--- config.mk ---
export PLATFORM = ihp-sg13g2
export DESIGN_NAME = mac_seq_ctrl
export DESIGN_NICKNAME = d
export VERILOG_FILES = /design/src/rtl/mac_seq_pkg.sv /design/src/rtl/mul_u8x8.sv /design/src/rtl/mac_seq_ctrl.sv
export SDC_FILE = /design/constraint.sdc
export NUM_CORES = 1
export LEC_CHECK = 0
export ABC_AREA = 1
export ABC_CLOCK_PERIOD_IN_PS = 7100
export BUFFER_PORTS_ARGS = -buffer_cell sg13g2_buf_2
export CORE_MARGIN = 20
export CORE_UTILIZATION = 60
export CTS_CLUSTER_DIAMETER = 40
export DETAILED_ROUTE_END_ITERATION = 8
export PLACE_DENSITY = 0.78
export SYNTH_ARGS = -nofsm -noshare
export SYNTH_HDL_FRONTEND = slang
export SYNTH_SLANG_ARGS = --single-unit
--- constraint.sdc ---
create_clock -name sys_clk -period 7.1 [get_ports sys_clk]
set_input_delay 0 -clock sys_clk [delete_from_list [all_inputs] [get_ports sys_clk]]
set_output_delay 0 -clock sys_clk [all_outputs]
set_load 0.05 [all_outputs]
--- src/rtl/mac_seq_pkg.sv ---
// Shared definitions for the sequenced multiply-accumulate controller:
// FSM state encoding, default operand/result widths and the accumulator
// saturation value used when MAC_SEQ_ACC_EN is defined.
package mac_seq_pkg;

  localparam int DW_DEF = 8;
  localparam int YW_DEF = 18;

  localparam logic [YW_DEF-1:0] ACC_SAT = {YW_DEF{1'b1}};

  typedef enum logic [1:0] {
    IDLE   = 2'd0,
    MUL_AB = 2'd1,
    MUL_CD = 2'd2,
    DONE   = 2'd3
  } state_e;

endpackage

--- src/rtl/mul_u8x8.sv ---
// Purely combinational unsigned DW x DW multiplier with a full 2*DW-bit
// product. Instantiated once and time-shared by mac_seq_ctrl.
module mul_u8x8
  import mac_seq_pkg::*;
#(
  parameter int DW = DW_DEF
) (
  input  logic [DW-1:0]   a,
  input  logic [DW-1:0]   b,
  output logic [2*DW-1:0] p
);

  // Operands widened to the product width so no bits are lost.
  assign p = {{DW{1'b0}}, a} * {{DW{1'b0}}, b};

endmodule

--- src/rtl/mac_seq_ctrl.sv ---
// Computes Y = A*B + C*D with one shared multiplier over two cycles.
// Build option: MAC_SEQ_ACC_EN adds the acc_clr port, accumulates Y across
// transactions and saturates at all-ones.
//
// state  | meaning
// IDLE   | in_ready high, waiting for an operand set
// MUL_AB | multiplier sees A_r*B_r, result loaded into acc
// MUL_CD | multiplier sees C_r*D_r, result added into acc
// DONE   | out_valid high, Y held until out_ready
module mac_seq_ctrl
  import mac_seq_pkg::*;
#(
  parameter int DW = DW_DEF,
  parameter int YW = YW_DEF
) (
  input  logic          sys_clk,
  input  logic          sys_rst_n,
  input  logic          in_valid,
  output logic          in_ready,
  input  logic [DW-1:0] A,
  input  logic [DW-1:0] B,
  input  logic [DW-1:0] C,
  input  logic [DW-1:0] D,
  output logic [YW-1:0] Y,
  output logic          out_valid,
  input  logic          out_ready,
`ifdef MAC_SEQ_ACC_EN
  input  logic          acc_clr,
`endif
  output logic          busy
);

  if (YW < 2*DW+1) begin : g_bad_yw
    $error("mac_seq_ctrl: YW must be at least 2*DW+1");
  end

  state_e          state_q, state_d;
  logic [DW-1:0]   a_q, a_d, b_q, b_d, c_q, c_d, d_q, d_d;
  logic [YW-1:0]   acc_q, acc_d;
  logic [DW-1:0]   mul_a, mul_b;
  logic [2*DW-1:0] prod;
  logic [YW-1:0]   acc_next;

  mul_u8x8 #(.DW(DW)) u_mul (
    .a (mul_a),
    .b (mul_b),
    .p (prod)
  );

  // Multiplier operand select; zero outside the multiply states to keep it quiet.
  always_comb begin
    mul_a = '0;
    mul_b = '0;
    case (state_q)
      MUL_AB: begin
        mul_a = a_q;
        mul_b = b_q;
      end
      MUL_CD: begin
        mul_a = c_q;
        mul_b = d_q;
      end
      default: ;
    endcase
  end

`ifdef MAC_SEQ_ACC_EN
  localparam logic [YW-1:0] SAT_VAL = (YW == YW_DEF) ? YW'(ACC_SAT) : {YW{1'b1}};
  logic [YW:0] sum_ext;

  // One extra carry bit detects overflow; clamp to all-ones once it fires.
  assign sum_ext  = {1'b0, acc_q} + {{(YW+1-2*DW){1'b0}}, prod};
  assign acc_next = sum_ext[YW] ? SAT_VAL : sum_ext[YW-1:0];
`else
  logic [YW-1:0] acc_base;

  // The clear on accept is folded into the MUL_AB load so Y only moves in
  // the two multiply states.
  assign acc_base = (state_q == MUL_AB) ? '0 : acc_q;
  assign acc_next = acc_base + {{(YW-2*DW){1'b0}}, prod};
`endif

  // Next-state, operand capture and accumulator update.
  always_comb begin
    state_d = state_q;
    a_d     = a_q;
    b_d     = b_q;
    c_d     = c_q;
    d_d     = d_q;
    acc_d   = acc_q;
    case (state_q)
      IDLE: begin
`ifdef MAC_SEQ_ACC_EN
        if (acc_clr) acc_d = '0;
`endif
        if (in_valid) begin
          a_d     = A;
          b_d     = B;
          c_d     = C;
          d_d     = D;
          state_d = MUL_AB;
        end
      end
      MUL_AB: begin
        acc_d   = acc_next;
        state_d = MUL_CD;
      end
      MUL_CD: begin
        acc_d   = acc_next;
        state_d = DONE;
      end
      DONE: begin
        if (out_ready) state_d = IDLE;
      end
      default: state_d = IDLE;
    endcase
  end

  // State, operand and accumulator registers with synchronous reset.
  always_ff @(posedge sys_clk) begin
    if (!sys_rst_n) begin
      state_q <= IDLE;
      a_q     <= '0;
      b_q     <= '0;
      c_q     <= '0;
      d_q     <= '0;
      acc_q   <= '0;
    end else begin
      state_q <= state_d;
      a_q     <= a_d;
      b_q     <= b_d;
      c_q     <= c_d;
      d_q     <= d_d;
      acc_q   <= acc_d;
    end
  end

  assign in_ready  = (state_q == IDLE);
  assign out_valid = (state_q == DONE);
  assign busy      = (state_q != IDLE);
  assign Y         = acc_q;

endmodule

Yosys cells after proc, flatten, opt, wreduce, memory -nomap -nowiden:

Cells that the tools add are included.

* equality and inequality tests: 5
* add/sub/neg operators: 1
* reduce and logical (&&, ||, !) cells: 5
* multipliers: 1
* multiplexer cells: 6

Operator list (number)
* one-hot mux 8 bit (2 select lines): 2
* adder 18 x 16 -> 18 bit: 1
* 2-to-1 mux 18 bit: 1
* multiplier 8 x 8 -> 16 bit: 1
* one-hot mux 2 bit (4 select lines): 1
* == test 2 bit (second input constant): 2
* 2-to-1 mux 2 bit: 2
* AND reduction 2 bit: 2
* == test 2 x 1 -> 1 bit (second input constant): 1
* zero test 2 bit: 1
* inequality test 2 x 1 -> 1 bit (second input constant): 1
* inequality test 2 bit (second input constant): 1
* nonzero test 2 bit: 1
* OR reduction 2 bit: 1

* word-level logic and storage cells: 24
* output and inout bits: 21
* input bits: 36
* register bits: 52

Logic depth before layout (Yosys ltp):

* word-level depth: 4
* gate-level depth with buffers: 36
* mapped depth without buffers: 35

Cells and area by module:

Synthesis repeated with hierarchy kept, for this count alone.

* cell total of the unflattened synthesis: 853
* area, all modules: 9735.8 um2

By module, submodules not included
* mac_seq_ctrl: times used 1, seq. area each 2547.4 um2, area an instance 5428.6 um2, cells each 397
* mul_u8x8: times used 1, seq. area each 0.0 um2, area an instance 4307.2 um2, cells each 456

Worst setup path after synthesis:

No wires, ideal clock.

* path kind: register -> register
* start: register state_q[1]
* end: register acc_q[17] (netlist: Y[17])
* setup slack: 4.412 ns
* buffers on the path: 3
* stages on the path, launching flop included: 31
* data arrival time: 2.561 ns
* library setup time: 0.126 ns
* clock period less this slack: 2.688 ns
* data required time: 6.974 ns
* cell sequence: dfrbpq_1 > buf_16 > inv_16 > nor2_2 > buf_8 > nand2_2 > o21ai_1 > buf_8 > nand2_2 > xnor2_1 > xnor2_1 > xnor2_1 > xnor2_1 > nand2_2 > a21oi_2 > inv_4 > nor2_1 > o21ai_1 > xnor2_1 > nand4_1 > nand2_2 > nand2_2 > nand2_2 > nand3_1 > nand2_2 > nand2_2 > nand2_2 > nand2_2 > nand2_1 > nand2_1 > a21oi_1

* cells in the longest elaborated chain, start to end: 4
* elaborated cells between the ends (all ways): 8
* those cells by class: 1 x add/sub; 1 x mul; 2 x eq/ne; 3 x mux; 1 x reduce/logical

RTL lines
* from (decl): line mac_seq_ctrl.sv:37 `state_e state_q, state_d;`
* from (signal assigned): line mac_seq_ctrl.sv:129 `state_q <= state_d;`
* == test 2 bit / == test 2 x 1 -> 1 bit (equally long branches): line mac_seq_ctrl.sv:54, mac_seq_ctrl.sv:91, mac_seq_ctrl.sv:79
* one-hot mux 8 bit (2 select lines): line mac_seq_ctrl.sv:54 `case (state_q)`
* multiplier 8 x 8 -> 16 bit: line mul_u8x8.sv:14 `assign p = {{DW{1'b0}}, a} * {{DW{1'b0}}, b};`
* adder 18 x 16 -> 18 bit: line mac_seq_ctrl.sv:80 `assign acc_next = acc_base + {{(YW-2*DW){1'b0}}, prod};`
* to (signal assigned): line mac_seq_ctrl.sv:127 `acc_q <= '0;`
* to (signal assigned): line mac_seq_ctrl.sv:134 `acc_q <= acc_d;`
* to (decl): line mac_seq_ctrl.sv:39 `logic [YW-1:0] acc_q, acc_d;`

Parallel ways exist; a longest one is shown, timed or not.
A chain may end at the register's enable or synchronous reset.

Worst setup path in the final report:

Same ends and word-level chain as after synthesis.

==> out/qor.tcl <==
set qor(run_status) {finished clean}
set qor(timing.critical_path.arrival_ns) 3.55
set qor(ctsLongestPathBuffers) 2
set qor(crit_fanout) 8
set qor(postSynthAreaPerCell_um2) 11.67
set qor(detail_route.first_pass.iterations) 4
set qor(grtUsageTotal_pct) 8.922
set qor(detailroute.via_count) 5162
set qor(detail-route-antenna-nets) 0
set qor(setup.worst_path.class) {flip-flop to flip-flop}
set qor(clkSinkCount) 52
set qor(io_buffer_count) 56
set qor(yosysWarnings) 1
set qor(synthDominantAreaCellType) {sg13g2_dfrbpq_1}
set qor(postSynthRegisterBits) 52
set qor(netlist_area_um2) 9486
set qor(synth_most_common_cell) {sg13g2_nand2_1}
set qor(rsz_0062_raised_after_global_routing) {false}
set qor(post_synth_inst_count) 813
set qor(routed-wl-metal4_um) 878
set qor(final_layout_size_suffix_gt1_share_pct) 12.77
set qor(synth_common_cells) {sg13g2_nand2_1, sg13g2_inv_1, sg13g2_xnor2_1, sg13g2_a21oi_1, sg13g2_nor2_1}
set qor(final-max-slew-violation-count) 0
set qor(final-seq-area_um2) 2547
set qor(area_of_the_core_region_um2) 15150
set qor(post_drt_via_cell_ratio) 5.360
set qor(initial_core_utilization_pct) 62.60
set qor(grt_max_degree) 9
set qor(tapCellCount) 0
set qor(timing.final.hold_violations) 0
set qor(cpMaxStageDelayCell) {sg13g2_o21ai_1}
set qor(count_of_cells_along_the_worst_register_to_register_path) 27
set qor(setup-violations-final) 0
set qor(routedWlPerCell_um) 18.72
set qor(rows) 32
set qor(number_of_antenna_violations_at_the_first_check_in_global_routing) 0
set qor(dr_drc_count) 0
set qor(pwr_density_cell_nw_per_um2) 60.21
set qor(power_frac_seq_pct) 65.3
set qor(startpoint_type) {flip-flop}
set qor(postLayoutCoreUtil_pct) 72.05
set qor(fmax_mhz) 290.7
set qor(multi_input_area_um2) 5993
set qor(tightestPinTransition_ns) 0.4487
set qor(critical_path_required_ns) 7.21
set qor(detailedPlacementHpwl_um) 14470
set qor(dieWidth_um) 165.7
set qor(critPathMaxStageDelay_ns) 0.41
set qor(fin_tns_setup_ns) 0
set qor(h_tree_levels) 3
set qor(share_of_yosys_cell_area_claimed_by_the_top_area_cell_type_pct) 26.86
set qor(combPwrFrac_pct) 17.0
set qor(die_area_um2) 27470
set qor(cts_tree) {built}
set qor(dr_wl_metal3_um) 6773
set qor(netlist-cell-type-count) 32
set qor(worstHoldPathType) {primary input to flip-flop}
set qor(wirelength_um) 18030
set qor(p_leak_uw) 0.3148
set qor(cts_setup_buffers) 0
set qor(post-route-period-util_pct) 48.45
set qor(finalWorstSetupSlack_ns) 3.660
set qor(preCtsSetupSlack_ns) 3.653
set qor(fin_worst_skew_ns) 0.007027
set qor(power_frac_clock_pct) 17.8
set qor(cts_inserted_buffers) 9
set qor(finalCriticalPeriod_ns) 3.440
set qor(clkLatencyLatePin_ns) 0.24
set qor(max_slew_margin_pct) 82.11
set qor(first_pass_grt_wire_length_um) 29990
set qor(internal_power_uw) 511.6
set qor(io-pin-count) 57
set qor(num_antenna_cells) 0
set qor(ir_worst_vdd_mv) 0.9374
set qor(fillCellCount) 789
set qor(metal2_length_um) 10380
set qor(clkTransAtPathRegs_ns) 0.05
set qor(switch_share_pct) 22.13
set qor(pins_over_their_fanout_limit) 0
set qor(place_congestion) 0.5115
set qor(cap_violations) 0
set qor(yosysSeqAreaShare_pct) 26.86
set qor(grt_pass1_vias) 5057
set qor(min_delay_path_depth) 3
set qor(timing.critical_path.to_type) {flip-flop}
set qor(die_height_um) 165.7
set qor(drt-initial-drc-count) 304
set qor(layout.nets) 997
set qor(p_switching_uw) 145.5
set qor(critical-path-top-cell-by-count) {sg13g2_nand2_2}
set qor(cell_at_the_root_of_the_clock_tree) {sg13g2_buf_4}
set qor(area_delta_synth_final_pct) 15.11
set qor(synth_flop_cell) {sg13g2_dfrbpq_1}
set qor(globalRoute.totalOverflow) 0
set qor(largest_cells_by_area_after_synthesis) {sg13g2_dfrbpq_1, sg13g2_nand2_1, sg13g2_xnor2_1}
-- worst max-delay path, delay by kind of cell, from the launching register on --
| family | cells | cell delay, ns |
|---|---|---|
| flops | 1 | 0.33 |
| simple gates | 15 | 1.16 |
| xor+xnor | 5 | 0.82 |
| compound gates | 4 | 0.72 |
| buf+inv | 3 | 0.28 |
-- sequential cells by signal (all words and copies together) (netlist names) --
| signal | flops |
|---|---|
| state_q | 2 |
| b_q | 8 |
| Y | 18 |
| d_q | 8 |
| c_q | 8 |
| a_q | 8 |
-- cell families (layout without fill, tap and decap cells) --
family                    Yosys count  count (layout)  synth area share (%)
and+or+nand+nor                   389             389                 34.12
buffers and inverters             136             235                 9.889
AOI/OAI and AO/OA                 126             126                 12.37
xor gates and xnor gates          109             109                 16.68
DFF                                52              52                 26.86
other                               1              52               0.07651
-- through the flow --
step                      instances  area, µm²  hold slack (ns)  total power, µW
after CTS                       963      10920         0.004809            661.1
after global placement          917      10230           0.2050            529.1
final                           963      10920          0.01891            657.4
after detailed placement        917      10230           0.2102            533.6
after floorplan                 864       9856           0.1378            508.6
after global routing            963      10920          0.01262            684.7
-- power groups by stage --
stage	combinational, µW	clock (µW)	sequential [µW]
finish	112	117	429
global placement	94.5	0	435
floorplan	73.8	0	435
detailed placement	98.6	0	435
global route	124	131	430
CTS	110	122	429
-- worst paths after layout --
path               from  endpoint  slack, ns
min                C[5]    c_q[5]       0.02
max          state_q[1]     Y[17]       3.66
min reg2reg      c_q[5]    c_q[5]       0.30
max reg2reg  state_q[1]     Y[17]       3.66
-- timing repair --
item,CTS,global route
resized for setup,0,0
hold buffers,33,0
endpoints found under the hold margin,33,0
-- layout make-up --
| class | count | share of cell area [%] |
|---|---|---|
| Clock buffer | 9 | 1.196 |
| Clock inverter | 4 | 0.1994 |
| Inverter | 110 | 5.816 |
| Multi-Input combinational cell | 624 | 54.89 |
| Sequential cell | 52 | 23.33 |
| Tie cell | 52 | 3.456 |
| Timing Repair Buffer | 112 | 11.12 |
-- layer usage --
metal	track usage (%)	vias up	part of all wire, %
Metal1	-	2809	-
Metal2	25.07	2208	58
Metal3	11.98	145	38
Metal4	0.2598	0	4.9
Metal5	0	-	0
-- placed cells by master (no fill, tap or decap), drive strengths merged --
cell type and n:
nand2 199, inv 114, buf 88, xnor2 73, nor2 73, a21oi 70, nand3 57, dfrbpq 52
tiehi 52, o21ai 49, xor2 36, dlygate4sd3 33, nor2b 24, nand2b 16, and2 8, nor3 6
a21o 4, a22oi 3, or2 3, and3 1, nand3b 1, nand4 1
(Power assumes the default switching activity.)
